<file path="src/rtl/fetch_decode_pipe_reg_if.sv">
// Handshake and data bundle between the fetch stage, the IF/ID register and decode.
// The master modport is the fetch/decode environment; the slave modport is the register.
interface fetch_decode_pipe_reg_if #(
  parameter int PC_W    = 32,
  parameter int INSTR_W = 32
);
  logic               in_valid;
  logic               in_ready;
  logic [PC_W-1:0]    pc_add_in;
  logic [INSTR_W-1:0] instr_in;
  logic               out_valid;
  logic               out_ready;
  logic [PC_W-1:0]    pc_add_out;
  logic [INSTR_W-1:0] instr_out;
  logic               flush;
  logic [31:0]        stall_cnt;

  modport master (
    output in_valid, pc_add_in, instr_in, out_ready, flush,
    input  in_ready, out_valid, pc_add_out, instr_out, stall_cnt
  );

  modport slave (
    input  in_valid, pc_add_in, instr_in, out_ready, flush,
    output in_ready, out_valid, pc_add_out, instr_out, stall_cnt
  );
endinterface

</file>
<file path="src/rtl/fetch_decode_pipe_reg.sv">
// IF/ID pipeline register with a valid/ready handshake, 2-entry skid buffer and flush.
// Optional stall-cycle counter enabled by defining FTD_STALL_CNT_EN.
module fetch_decode_pipe_reg #(
  parameter int                 PC_W      = 32,
  parameter int                 INSTR_W   = 32,
  parameter logic [INSTR_W-1:0] NOP_INSTR = 32'h0000_0000
) (
  input  logic                    clk,
  input  logic                    rst,
  fetch_decode_pipe_reg_if.slave  bus
);

  typedef enum logic [1:0] {
    ST_EMPTY = 2'd0,
    ST_ONE   = 2'd1,
    ST_TWO   = 2'd2
  } state_t;

  state_t             state_r, state_nx;
  logic [PC_W-1:0]    main_pc_r, main_pc_nx;
  logic [INSTR_W-1:0] main_instr_r, main_instr_nx;
  logic [PC_W-1:0]    skid_pc_r, skid_pc_nx;
  logic [INSTR_W-1:0] skid_instr_r, skid_instr_nx;
  logic               out_valid_r, in_ready_r;
  logic               in_fire_s, out_fire_s;

  // Handshakes use only registered readiness, so out_ready never reaches in_ready.
  assign in_fire_s  = bus.in_valid & in_ready_r;
  assign out_fire_s = out_valid_r & bus.out_ready;

  // Next-state and next-data selection; flush overrides every transition.
  always_comb begin
    state_nx      = state_r;
    main_pc_nx    = main_pc_r;
    main_instr_nx = main_instr_r;
    skid_pc_nx    = skid_pc_r;
    skid_instr_nx = skid_instr_r;
    if (bus.flush) begin
      state_nx      = ST_EMPTY;
      main_pc_nx    = {PC_W{1'b0}};
      main_instr_nx = NOP_INSTR;
      skid_pc_nx    = {PC_W{1'b0}};
      skid_instr_nx = NOP_INSTR;
    end else begin
      case (state_r)
        ST_EMPTY: begin
          if (in_fire_s) begin
            state_nx      = ST_ONE;
            main_pc_nx    = bus.pc_add_in;
            main_instr_nx = bus.instr_in;
          end else begin
            state_nx = ST_EMPTY;
          end
        end
        ST_ONE: begin
          if (out_fire_s && in_fire_s) begin
            state_nx      = ST_ONE;
            main_pc_nx    = bus.pc_add_in;
            main_instr_nx = bus.instr_in;
          end else if (out_fire_s) begin
            state_nx      = ST_EMPTY;
            main_pc_nx    = {PC_W{1'b0}};
            main_instr_nx = NOP_INSTR;
          end else if (in_fire_s) begin
            state_nx      = ST_TWO;
            skid_pc_nx    = bus.pc_add_in;
            skid_instr_nx = bus.instr_in;
          end else begin
            state_nx = ST_ONE;
          end
        end
        ST_TWO: begin
          // The skid beat is older than anything fetch can offer, so it moves up first.
          if (bus.out_ready) begin
            state_nx      = ST_ONE;
            main_pc_nx    = skid_pc_r;
            main_instr_nx = skid_instr_r;
            skid_pc_nx    = {PC_W{1'b0}};
            skid_instr_nx = NOP_INSTR;
          end else begin
            state_nx = ST_TWO;
          end
        end
        default: begin
          state_nx      = ST_EMPTY;
          main_pc_nx    = {PC_W{1'b0}};
          main_instr_nx = NOP_INSTR;
          skid_pc_nx    = {PC_W{1'b0}};
          skid_instr_nx = NOP_INSTR;
        end
      endcase
    end
  end

  // State, storage and registered handshake flags.
  always_ff @(posedge clk or posedge rst) begin
    if (rst) begin
      state_r      <= ST_EMPTY;
      main_pc_r    <= {PC_W{1'b0}};
      main_instr_r <= NOP_INSTR;
      skid_pc_r    <= {PC_W{1'b0}};
      skid_instr_r <= NOP_INSTR;
      out_valid_r  <= 1'b0;
      in_ready_r   <= 1'b1;
    end else begin
      state_r      <= state_nx;
      main_pc_r    <= main_pc_nx;
      main_instr_r <= main_instr_nx;
      skid_pc_r    <= skid_pc_nx;
      skid_instr_r <= skid_instr_nx;
      out_valid_r  <= (state_nx != ST_EMPTY);
      in_ready_r   <= (state_nx != ST_TWO);
    end
  end

  assign bus.in_ready   = in_ready_r;
  assign bus.out_valid  = out_valid_r;
  assign bus.pc_add_out = main_pc_r;
  assign bus.instr_out  = main_instr_r;

`ifdef FTD_STALL_CNT_EN
  logic [31:0] stall_cnt_r;

  // Saturating count of cycles where decode holds off a valid beat.
  always_ff @(posedge clk or posedge rst) begin
    if (rst) begin
      stall_cnt_r <= 32'd0;
    end else if (out_valid_r && !bus.out_ready && !bus.flush &&
                 (stall_cnt_r != 32'hFFFF_FFFF)) begin
      stall_cnt_r <= stall_cnt_r + 32'd1;
    end else begin
      stall_cnt_r <= stall_cnt_r;
    end
  end

  assign bus.stall_cnt = stall_cnt_r;
`else
  assign bus.stall_cnt = 32'd0;
`endif

endmodule
</file>
<file path="src/flat_wrapper.sv">
// flat-port wrapper written by rule: the top's interface ports become plain ports
module fetch_decode_pipe_reg_flat 
#(
  parameter int                 PC_W      = 32,
  parameter int                 INSTR_W   = 32,
  parameter logic [INSTR_W-1:0] NOP_INSTR = 32'h0000_0000
)
  (clk, rst, bus_in_valid, bus_pc_add_in, bus_instr_in, bus_out_ready, bus_flush, bus_in_ready, bus_out_valid, bus_pc_add_out, bus_instr_out, bus_stall_cnt);
  fetch_decode_pipe_reg_if #(.PC_W(PC_W), .INSTR_W(INSTR_W)) bus_i ();
  input  logic clk;
  input  logic rst;
  input wire logic [$bits(bus_i.in_valid)-1:0] bus_in_valid;
  input wire logic [$bits(bus_i.pc_add_in)-1:0] bus_pc_add_in;
  input wire logic [$bits(bus_i.instr_in)-1:0] bus_instr_in;
  input wire logic [$bits(bus_i.out_ready)-1:0] bus_out_ready;
  input wire logic [$bits(bus_i.flush)-1:0] bus_flush;
  output wire logic [$bits(bus_i.in_ready)-1:0] bus_in_ready;
  output wire logic [$bits(bus_i.out_valid)-1:0] bus_out_valid;
  output wire logic [$bits(bus_i.pc_add_out)-1:0] bus_pc_add_out;
  output wire logic [$bits(bus_i.instr_out)-1:0] bus_instr_out;
  output wire logic [$bits(bus_i.stall_cnt)-1:0] bus_stall_cnt;
  assign bus_i.in_valid = bus_in_valid;
  assign bus_i.pc_add_in = bus_pc_add_in;
  assign bus_i.instr_in = bus_instr_in;
  assign bus_i.out_ready = bus_out_ready;
  assign bus_i.flush = bus_flush;
  assign bus_in_ready = bus_i.in_ready;
  assign bus_out_valid = bus_i.out_valid;
  assign bus_pc_add_out = bus_i.pc_add_out;
  assign bus_instr_out = bus_i.instr_out;
  assign bus_stall_cnt = bus_i.stall_cnt;
  fetch_decode_pipe_reg #(.PC_W(PC_W), .INSTR_W(INSTR_W), .NOP_INSTR(NOP_INSTR)) u_core (.clk(clk), .rst(rst), .bus(bus_i));
endmodule
</file>
<file path="config.mk">
export PLATFORM = asap7
export DESIGN_NAME = fetch_decode_pipe_reg_flat
export DESIGN_NICKNAME = d
export VERILOG_FILES = /design/src/rtl/fetch_decode_pipe_reg_if.sv /design/src/rtl/fetch_decode_pipe_reg.sv /design/src/flat_wrapper.sv
export SDC_FILE = /design/constraint.sdc
export NUM_CORES = 1
export LEC_CHECK = 0
export ABC_CLOCK_PERIOD_IN_PS = 1070
export BUFFER_PORTS_ARGS = -buffer_cell BUFx4_ASAP7_75t_R
export CAP_MARGIN = 20
export CORE_UTILIZATION = 55
export CORNER = BC
export DETAILED_ROUTE_END_ITERATION = 6
export PLACE_DENSITY = 0.79
export SKIP_CTS_REPAIR_TIMING = 1
export SLEW_MARGIN = 20
export SYNTH_ARGS = -nofsm -noshare
export SYNTH_HDL_FRONTEND = slang
export SYNTH_SLANG_ARGS = --single-unit
</file>
<file path="constraint.sdc">
# times in ps, capacitances in fF
create_clock -name clk -period 1070 [get_ports clk]
set_input_delay 53.5 -clock clk [delete_from_list [all_inputs] [get_ports clk]]
set_output_delay 53.5 -clock clk [all_outputs]
set_load 10 [all_outputs]
</file>
==> results by group, run 1 <==
Setup path
  – Crit-path max FO: 51
  – Crit path DAT: between 400 and 500 ps
  – CP endpoint: u_core.bus.pc_add_out[23]
  – Worst r2r src: u_core.state_r[0]
  – Critical Path Source Type: register
  – Crit path launch: u_core.state_r[0]
  – R2r setup slk: 697 ps
  – RR Endpoint: u_core.bus.pc_add_out[23]
  – Worst Reg-to-Reg Cells: 6
  – Worst Path Class, Setup: register to register
  – Crit end category: register
  – Req. time, crit path: 1120 ps

Final layout
  – Final design area excluding fillers: 115.0 µm²
  – Nets@finish: approximately 880
  – Most frequent cells in the layout: 135 x BUFx4, 133 x INVx1, 132 x DFFASRHQNx1, 132 x TIEHIx1
  – Antenna cells: 0
  – Fillers: 807
  – Fin util: between 70% and 80%
  – Most common library cell in the layout ignoring fill and taps: BUFx4
  – Share of post-route cells with drive strength above 1: 22.80%
  – Synthesis-to-finish area growth: 25.56%
  – Final cell count without fillers: roughly 910

STA
  – Fmax: around 2700 MHz
  – Final TNS setup: 0 ps
  – Slew HR: between 40% and 50%
  – Slew @ Worst Pin: 184.6 ps
  – Final number of setup-violating endpoints: 0
  – Unrepaired setup endpoints after global routing: no
  – Clock skew: around 3.5 ps
  – Min Tclk post-route: between 300 and 400 ps
  – Period utilization: 34.85%
  – Max-slew violations: 0
  – Hold Fails Final Rpt: 0

Place
  – Placed Instance Area: around 110 µm²
  – Gpl congestion: about 0.57
  – Port Buf Inserts: about 130
  – Placed insts: approximately 900
  – Hpwl dp: 1297 µm

Route
  – M4 wire length: between 200 and 300 µm
  – Residual DRC: 0
  – Routed wl M3: 953 µm
  – Final WL: around 2000 µm
  – Vias per cell: 7.107
  – M2 WL: between 600 and 700 µm
  – ANT nets after route: 0
  – 1st-iter DRT viols: 217
  – Top sig layer: M5
  – Per-cell routed wire length: about 2.1 µm
  – Drt first pass iters: 4
  – DR vias: 6496

Global routing
  – GR Overflow Total: 0
  – GRT Total Usage: a little over a tenth
  – Largest net degree at the start of global routing: 76
  – First-pass GRT wire length: around 3100 µm
  – Vias in the first global route: between 6000 and 7000

Power and ir drop
  – Sw Pwr: between 0.0002 and 0.00025 W
  – Final Power: 0.0005284 W
  – Combinational share of power: between 30% and 40%
  – Switching share of power: approximately two fifths
  – Share of power burned in registers: ~30%
  – Max VDD drop: 1.500 mV
  – Clock share of power: between 30% and 40%
  – Pwr/cell area: 4596 nW/µm²
  – Leakage: about 46 nW
  – P_int: 0.0003234 W

Hold path
  – Worst min-delay path category: primary input to register
  – Hold path depth: 2

Synthesis
  – Ys Warns: 1
  – Largest family of logic cells by synthesized area: compound AO/OA/AOI/OAI gates
  – Syn Std Cell Area: about 92 µm²
  – Fraction of the mapped netlist area in adder cells: 0%
  – Yosys top cell by area: DFFASRHQNx1
  – Largest cells by area after synthesis: DFFASRHQNx1 55%, AOI22x1 10%, OAI22x1 10%
  – Gate Count Post-Synth: between 500 and 600
  – Simple-Gate Fraction of Synth Area: between 1.5 and 2%
  – Share of the synthesized area in the top cell type: 54.65%
  – Register area share after synthesis: 54.65%
  – Count of cell types in the netlist: 23
  – Syn_area_per_cell: around 0.16 µm²
  – FF+latch count, synth: ~130
  – Compound-Gate Fraction of Synth Area: ~30%
  – XOR/XNOR Fraction of Synth Area: 0%

Clocking
  – Cts bufs inserted: 17
  – Root buffer cell: BUFx4
  – Worst-path clk slew: about 11 ps
  – Sink Count: around 130
  – CTS H-tree depth: 4
  – Clock Latency Late Sink: 62 ps
  – TritonCTS clock tree: done
  – Clk buf depth: 2

Run status
  – Outcome: finished, final reports clean

Floorplanning
  – Die X: 14.90 µm
  – Core ar.: between 150 and 200 µm²
  – Die Y: roughly 15 µm
  – Total I/O pin count: roughly 170
  – Initial Utilization: 56.14%
  – Die ar.: 222.1 µm²
  – Site Rows: 47

Run
  – Max_cap viols: 0
worst min-delay path by stage:
stage,endpoint,slack (ps),start
3_5_place_dp,u_core.bus.instr_out[2],39,u_core.bus.instr_out[2]
3_3_place_gp,u_core.bus.pc_add_out[23],39,u_core.bus.pc_add_out[23]
4_1_cts,u_core.skid_instr_r[20],9,bus_instr_in[20]
2_1_floorplan,u_core.bus.instr_out[0],37,u_core.bus.instr_out[0]
5_1_grt,u_core.skid_instr_r[17],6,bus_instr_in[17]
6_report,u_core.skid_instr_r[23],10,bus_instr_in[23]
metrics by stage:
stage          worst slack (ps)  hold slack, ps
4_1_cts                   706.6           8.913
3_5_place_dp              709.2           38.64
5_1_grt                   691.8           6.268
6_report                  697.1           10.05
2_1_floorplan             673.0           37.31
3_3_place_gp              712.8           38.54
power by group through the flow:
| stage | Combinational (W) | Clock, W | Sequential [W] |
|---|---|---|---|
| after floorplan | 0.000136 | 0 | 0.000159 |
| after global placement | 0.000170 | 0 | 0.000160 |
| after detailed placement | 0.000171 | 0 | 0.000160 |
| after CTS | 0.000172 | 0.000199 | 0.000158 |
| after global routing | 0.000178 | 0.000205 | 0.000158 |
| final | 0.000173 | 0.000198 | 0.000158 |
Yosys cell counts:
cell	instances
NAND2x2	1
INVx1	134
AOI22x1	64
INVx2	2
OR3x2	1
TIEHIx1	1
NAND2x1	2
OA21x2	4
AND3x1	6
BUFx4f	6
AO32x1	1
BUFx2	60
OR2x2	2
AND4x1	2
TIELOx1	1
BUFx6f	7
AO22x1	64
DFFASRHQNx1	132
AO21x1	1
BUFx3	1
OAI22x1	64
AND2x2	2
OR4x1	1
final cells by class:
class | instances | area (µm²) | share of cell area, %
clock buffer | 26 | 4.709 | 4.096
timing repair buffer | 141 | 14.52 | 12.63
tap | 94 | 2.741 | 2.384
sequential | 132 | 50.04 | 43.53
inverter | 136 | 6.007 | 5.225
clock inverter | 6 | 0.4811 | 0.4185
tie | 164 | 7.173 | 6.240
multi-input combinational | 215 | 29.29 | 25.48
logic make-up (layout without fill, tap and decap cells):
family | Yosys count | in the layout
flops | 132 | 132
compound gates | 198 | 198
other cells | 2 | 164
simple gates | 17 | 17
buf+inv | 210 | 309
registers in the layout, summed over array words and instances, names as in the netlist:
register,flops
u_core.bus.in_ready,1
u_core.bus.instr_out,32
u_core.bus.out_valid,1
u_core.bus.pc_add_out,32
u_core.skid_instr_r,32
u_core.skid_pc_r,32
u_core.state_r,2
per-layer routing:
layer / vias to the layer above / global-route usage, %
M1: 2213 / -
M2: 3559 / 24.98
M3: 615 / 21.03
M4: 109 / 3.966
M5: 0 / 4.073
M6: 0 / 0
M7: - / 0
worst max-delay path, stage by stage (launching register included):
cell and delay [ps]:
DFFASRHQNx1 53, INVx1 19, OA21x2 20, OR4x2 80, NAND2x2 63, BUFx3 67
OAI22x1 19
(Power assumes the default switching activity.)
==> inputs of run 2 (changes only) <==
--- a/config.mk
+++ b/config.mk
@@ -5,13 +5,14 @@
 export SDC_FILE = /design/constraint.sdc
 export NUM_CORES = 1
 export LEC_CHECK = 0
-export ABC_CLOCK_PERIOD_IN_PS = 1070
+export ABC_AREA = 1
+export ABC_CLOCK_PERIOD_IN_PS = 316
 export BUFFER_PORTS_ARGS = -buffer_cell BUFx4_ASAP7_75t_R
 export CAP_MARGIN = 20
-export CORE_UTILIZATION = 55
+export CORE_UTILIZATION = 51
 export CORNER = BC
 export DETAILED_ROUTE_END_ITERATION = 6
-export PLACE_DENSITY = 0.79
+export PLACE_DENSITY = 0.75
 export SKIP_CTS_REPAIR_TIMING = 1
 export SLEW_MARGIN = 20
 export SYNTH_ARGS = -nofsm -noshare
==> constraint.sdc (replaced) <==
# times in ps, capacitances in fF
create_clock -name clk -period 316 [get_ports clk]
set_input_delay 15.8 -clock clk [delete_from_list [all_inputs] [get_ports clk]]
set_output_delay 15.8 -clock clk [all_outputs]
set_load 10 [all_outputs]
==> results by group, run 2 <==
Floorplanning
  – Initial Utilization: approximately half
  – Die X: approximately 17 µm
  – Die Y: between 15 and 20 µm
  – Core ar.: 214.2 µm²
  – Site Rows: between 50 and 60
  – Die ar.: 280.3 µm²
  – Total I/O pin count: ~170

Setup path
  – Crit end category: register
  – Req. time, crit path: between 300 and 400 ps
  – CP max stage cell: DFFASRHQNx1
  – Slowest stage delay, CP: roughly 58 ps
  – Top Family by Delay on Critical Path: simple AND/OR/NAND/NOR gates
  – Buf/Inv on CP: 2
  – Critical Path Source Type: register
  – Crit-path max FO: 21
  – RR Endpoint: u_core.bus.instr_out[31]
  – Worst Reg-to-Reg Cells: 7
  – R2r setup slk: around 74 ps
  – Worst Path Class, Setup: register to register
  – Worst r2r src: u_core.state_r[1]
  – Crit path DAT: ~290 ps
  – Crit path cell chain: INVx2, NAND2x2, NOR3x2, NOR2x1, NAND3x2, BUFx3, OAI21x1

Synthesis
  – Yosys top cell by area: DFFASRHQNx1
  – XOR/XNOR Fraction of Synth Area: 0.1447%
  – Ys Warns: 1
  – Simple-Gate Fraction of Synth Area: between 15 and 20%
  – Syn_area_per_cell: 0.1570 µm²
  – FF+latch count, synth: roughly 130
  – Most frequent cell after synthesis: OAI21x1
  – Register area share after synthesis: between 40% and 50%
  – Gate Count Post-Synth: ~700
  – Largest family of logic cells by synthesized area: compound AO/OA/AOI/OAI gates
  – Most frequent cells after synthesis: 192 x OAI21x1, 132 x DFFASRHQNx1, 70 x INVx1, 67 x NOR2x1
  – Count of cell types in the netlist: 27
  – Post-synth ARST share: 100.0%
  – Largest cells by area after synthesis: DFFASRHQNx1 45%, OAI21x1 20%, NAND3x1 9.4%
  – Compound-Gate Fraction of Synth Area: between 20% and 30%
  – Dominant register cell in the synthesized netlist: DFFASRHQNx1
  – Fraction of the mapped netlist area in adder cells: 0%
  – Syn Std Cell Area: between 100 and 150 µm²
  – Share of the synthesized area in the top cell type: between 40% and 50%

Place
  – Gpl congestion: about 0.53
  – Port Buf Inserts: about 130
  – Worst slack, placed: around 84 ps
  – Hpwl dp: roughly 1400 µm

Route
  – M2 WL: between 800 and 900 µm
  – DR vias: 8160
  – ANT nets after route: 0
  – Residual DRC: 0
  – Per-cell routed wire length: between 1.5 and 2 µm
  – Routed wl M3: between 1000 and 1500 µm
  – 1st-iter DRT viols: between 100 and 150
  – Final WL: around 2300 µm
  – M4 wire length: between 200 and 250 µm
  – Drt first pass iters: 3
  – Vias per cell: roughly 6.3

Final layout
  – Fin util: 69.75%
  – Synthesis-to-finish area growth: 34.73%
  – Fillers: ~1000
  – Sequential cell area: ~50 µm²
  – Share of post-route cells with drive strength above 1: a little over a third
  – Nets@finish: 1235
  – Most frequent cells in the layout: 219 x BUFx2, 192 x OAI21x1, 135 x BUFx4, 132 x DFFASRHQNx1, 132 x TIEHIx1
  – Most common library cell in the layout ignoring fill and taps: BUFx2
  – Antenna cells: 0
  – Multi-input gate area: just under 50 µm²

Power and ir drop
  – Max VDD drop: between 5 and 6 mV
  – Final Power: roughly 0.002 W
  – Pwr/cell area: 13650 nW/µm²
  – Leakage: between 60 and 70 nW

STA
  – Fin Hold WS: -24.70 ps
  – Max-slew violations: 0
  – Slew @ Worst Pin: roughly 170 ps
  – Final number of setup-violating endpoints: 0
  – Unrepaired setup endpoints after global routing: no
  – Period utilization: roughly three quarters
  – Slew HR: ~47%
  – Clock skew: a little under 8 ps
  – Fmax: ~4100 MHz
  – Final TNS setup: 0 ps
  – Hold Fails Final Rpt: 10
  – Post-route setup slack: 74.22 ps
  – Min Tclk post-route: 241.8 ps

Run status
  – Violated checks: negative hold slack
  – Outcome: complete, but fails checks

Clocking
  – Cts bufs inserted: 17
  – Root buffer cell: BUFx4
  – CTS H-tree depth: 4
  – Sink Count: 132
  – Clock Latency Late Sink: between 60 and 70 ps
  – Worst-path clk slew: around 13 ps
  – TritonCTS clock tree: done
  – Clk buf depth: 2

Hold path
  – Hold path depth: 3
  – Hold Path Origin: bus_pc_add_in[15]
  – Worst min-delay path category: primary input to register
  – Hold Path Sink: u_core.bus.pc_add_out[15]

Global routing
  – Largest net degree at the start of global routing: 74
  – Vias in the first global route: around 6900
  – First-pass GRT wire length: ~3500 µm
  – M2 usage: between 20 and 25%
  – M4 GRT Util: under 10%
  – GR Overflow Total: 0
  – M3 GRT Util: a little under a fifth
  – Gr busiest metal: M2
  – GRT Total Usage: a little under a tenth

Run
  – Max_cap viols: 0
[run 2: changes by cell type in the layout (fill, tap and decap cells not counted), moves of 4 or more]
cell / previous run / this run
AOI22x1: 64 / 0
NOR2x1: 0 / 66
OAI21x1: 0 / 192
OAI22x1: 64 / 0
BUFx6f: 0 / 9
NAND2x2: 1 / 5
NAND3x1: 0 / 65
BUFx2: 4 / 219
AOI21x1: 0 / 65
AND3x1: 6 / 0
INVx1: 133 / 69
OA21x2: 4 / 0
AO22x1: 64 / 0
[run 2: metrics by stage]
stage / instance area [µm²] / instances
final: 149.4 / 1287
after global routing: 149.4 / 1287
after CTS: 133.6 / 1070
after global placement: 128.5 / 1038
after detailed placement: 128.5 / 1038
after floorplan: 118.0 / 868
[run 2: layout make-up]
| cell class | count | share of cell area [%] |
|---|---|---|
| Sequential cell | 132 | 33.50 |
| Multi-Input combinational cell | 410 | 32.96 |
| Timing Repair Buffer | 365 | 20.92 |
| Tie cell | 164 | 4.802 |
| Clock buffer | 22 | 2.821 |
| Inverter | 76 | 2.323 |
| Tap cell | 108 | 2.108 |
| Clock inverter | 10 | 0.5661 |
[run 2: worst register-to-register path, stage delays in order, from the launching register on]
cell and delay (ps):
DFFASRHQNx1 58, INVx2 15, NAND2x2 15, NOR3x2 15
NOR2x1 16, NAND3x2 31, BUFx3 44, OAI21x1 28
[run 2: report_power, final]
group / internal, W / switching [W] / total, W
combinational: 0.000272 / 0.000557 / 0.000830
sequential: 0.000510 / 0.0000340 / 0.000544
clock: 0.000389 / 0.000275 / 0.000665
total: 0.00117 / 0.000866 / 0.00204
[run 2: worst max-delay path by stage]
stage                            from                   endpoint  depth (start not counted)  slack (ps)
floorplan           u_core.state_r[0]    u_core.bus.instr_out[0]                          7         124
global placement    u_core.state_r[0]  u_core.bus.pc_add_out[12]                          7          86
CTS                 u_core.state_r[0]  u_core.bus.pc_add_out[12]                          7          82
detailed placement  u_core.state_r[0]  u_core.bus.pc_add_out[12]                          7          84
finish              u_core.state_r[1]   u_core.bus.instr_out[31]                          7          74
global route        u_core.state_r[0]  u_core.bus.pc_add_out[15]                          7          65
[run 2: metal layers]
layer	share of wire [%]	up-vias
M1	-	3050
M2	35	4462
M3	51	532
M4	9.8	116
M5	3.9	0
M6	0	0
M7	0	-
[run 2: logic make-up (layout without fill, tap and decap cells)]
logic type | count (synthesis) | in the layout
buf+inv | 162 | 473
other cells | 2 | 164
compound gates | 259 | 259
flops | 132 | 132
simple gates | 150 | 150
xor+xnor | 1 | 1
==> inputs of run 3 (changes only) <==
--- a/config.mk
+++ b/config.mk
@@ -6,13 +6,13 @@
 export NUM_CORES = 1
 export LEC_CHECK = 0
 export ABC_AREA = 1
-export ABC_CLOCK_PERIOD_IN_PS = 316
+export ABC_CLOCK_PERIOD_IN_PS = 225
 export BUFFER_PORTS_ARGS = -buffer_cell BUFx4_ASAP7_75t_R
 export CAP_MARGIN = 20
-export CORE_UTILIZATION = 51
+export CORE_UTILIZATION = 55
 export CORNER = BC
 export DETAILED_ROUTE_END_ITERATION = 6
-export PLACE_DENSITY = 0.75
+export PLACE_DENSITY = 0.77
 export SKIP_CTS_REPAIR_TIMING = 1
 export SLEW_MARGIN = 20
 export SYNTH_ARGS = -nofsm -noshare
==> constraint.sdc (replaced) <==
# times in ps, capacitances in fF
create_clock -name clk -period 225 [get_ports clk]
set_input_delay 11.25 -clock clk [delete_from_list [all_inputs] [get_ports clk]]
set_output_delay 11.25 -clock clk [all_outputs]
set_load 10 [all_outputs]
==> results by group, run 3 (synthesis results as in run 2) <==
STA
  – Hold Fails Final Rpt: between 50 and 60
  – Final TNS setup: -25.55 ps
  – Slew HR: 46.39%
  – Fin Hold WS: -21.93 ps
  – Fmax: between 4000 and 5000 MHz
  – Max-slew violations: 0
  – Final number of setup-violating endpoints: 7
  – Min Tclk post-route: between 200 and 250 ps
  – Period utilization: 103.2%
  – Slew @ Worst Pin: ~170 ps
  – Post-route setup slack: -7.275 ps
  – Clock skew: between 3 and 4 ps

Setup path
  – Top Family by Delay on Critical Path: buffers and inverters
  – Critical Path Source Type: register
  – CP max stage cell: DFFASRHQNx1
  – Crit-path max FO: 66
  – Req. time, crit path: around 280 ps
  – Slowest stage delay, CP: 42 ps
  – Worst r2r src: u_core.bus.in_ready
  – Buf/Inv on CP: 4
  – Worst Reg-to-Reg Cells: 7
  – Worst Path Class, Setup: register to register
  – Crit path cell chain: INVx2, NAND2x2, INVx2, BUFx24, NAND3x1, BUFx2, OAI21x1
  – RR Endpoint: u_core.skid_instr_r[13]
  – Crit end category: register
  – R2r setup slk: -7 ps
  – Crit path DAT: between 200 and 300 ps
  – Crit path top cell by count: INVx2

Power and ir drop
  – Max VDD drop: ~6.7 mV
  – Leakage: slightly above 70 nW
  – Pwr/cell area: 19130 nW/µm²

Route
  – 1st-iter DRT viols: about 120
  – Final WL: 2398 µm
  – ANT nets after route: 0
  – Residual DRC: 0
  – Per-cell routed wire length: around 1.9 µm
  – Drt first pass iters: 4
  – DR vias: a little over 8000
  – Vias per cell: ~6.5

Place
  – Hpwl dp: roughly 1500 µm
  – Port Buf Inserts: about 130
  – Gpl congestion: 0.5392
  – Placed Instance Area: 129.8 µm²

Final layout
  – Antenna cells: 0
  – Most frequent cells in the layout: 216 x BUFx2, 192 x OAI21x1, 135 x BUFx4, 132 x DFFASRHQNx1, 132 x TIEHIx1
  – Share of post-route cells with drive strength above 1: a little over a third
  – Final design area excluding fillers: approximately 150 µm²
  – Synthesis-to-finish area growth: 35.85%
  – Fillers: approximately 920
  – Nets@finish: ~1200
  – Most common library cell in the layout ignoring fill and taps: BUFx2

Floorplanning
  – Core ar.: between 150 and 200 µm²
  – Initial Utilization: a little under three fifths
  – Total I/O pin count: ~170
  – Die ar.: roughly 260 µm²
  – Die Y: 16.20 µm
  – Die X: 16.20 µm
  – Site Rows: 52

Hold path
  – Worst min-delay path category: primary input to asynchronous set/reset pin

Global routing
  – GR Overflow Total: 0
  – Vias in the first global route: just under 7000
  – First-pass GRT wire length: 3491 µm
  – Largest net degree at the start of global routing: 67
  – GRT Total Usage: between 10% and 20%

Clocking
  – Clk buf depth: 2
  – TritonCTS clock tree: done
  – Worst-path clk slew: about 12 ps
  – Cts bufs inserted: 17
  – CTS H-tree depth: 4
  – Sink Count: about 130
  – Root buffer cell: BUFx4
  – Clock Latency Late Sink: around 61 ps

Run status
  – Outcome: complete, but fails checks
  – Violated checks: negative hold slack, negative setup slack

Run
  – Max_cap viols: 0
==> run 3: cell types whose count changed in the layout (fill, tap and decap cells not counted), sizes merged <==
cell | previous run | this run
BUF | 387 | 392
INV | 86 | 83
==> run 3: worst max-delay path by stage <==
stage / startpoint / end / depth (start not counted)
6_report: u_core.bus.in_ready / u_core.skid_instr_r[13] / 7
3_3_place_gp: u_core.state_r[1] / u_core.bus.out_valid / 7
4_1_cts: u_core.state_r[1] / u_core.bus.out_valid / 7
2_1_floorplan: u_core.state_r[0] / u_core.bus.instr_out[0] / 7
3_5_place_dp: u_core.state_r[1] / u_core.bus.out_valid / 7
5_1_grt: u_core.bus.in_ready / u_core.skid_instr_r[13] / 7
==> run 3: final cells by class <==
type / count / area (µm²) / share of cell area (%)
Sequential cell: 132 / 50.04 / 33.22
Timing Repair Buffer: 368 / 32.53 / 21.60
Clock buffer: 24 / 4.607 / 3.059
Tap cell: 104 / 3.033 / 2.014
Tie cell: 164 / 7.173 / 4.763
Multi-Input combinational cell: 410 / 49.24 / 32.69
Clock inverter: 7 / 0.5249 / 0.3485
Inverter: 76 / 3.470 / 2.304
==> run 3: metrics by stage <==
stage	util, %	std cells	hold WS (ps)	total power, W	setup WS, ps
6_report	75.82	1285	-21.93	0.002881	-7.275
5_1_grt	75.82	1285	-20.96	0.002958	-9.362
4_1_cts	67.93	1070	-33.09	0.002779	10.37
3_5_place_dp	65.35	1039	33.79	0.001844	11.47
3_3_place_gp	65.35	1039	33.70	0.001840	13.60
2_1_floorplan	-	868	14.60	0.001636	32.76
==> run 3: worst register-to-register path: cells and delay by family, from the launching register on <==
family	cells	stage delay, ps
flip-flops	1	42
buffers and inverters	4	66
AO/OA/AOI/OAI	1	8
AND/OR/NAND/NOR	2	108
==> run 3: metal layers <==
metal | share of wire [%] | track usage, % | vias up | wire length (µm)
M1 | - | - | 3056 | -
M2 | 34 | 23.54 | 4511 | 816
M3 | 51 | 20.68 | 616 | 1231
M4 | 11 | 3.332 | 107 | 264
M5 | 3.6 | 3.289 | 0 | 86
M6 | 0 | 0 | 0 | 0
M7 | 0 | 0 | - | 0
==> run 3: power breakdown <==
group          internal, W  switching (W)
logic             0.000391       0.000787
clock network     0.000578       0.000358
registers         0.000717      0.0000491
total              0.00169        0.00119
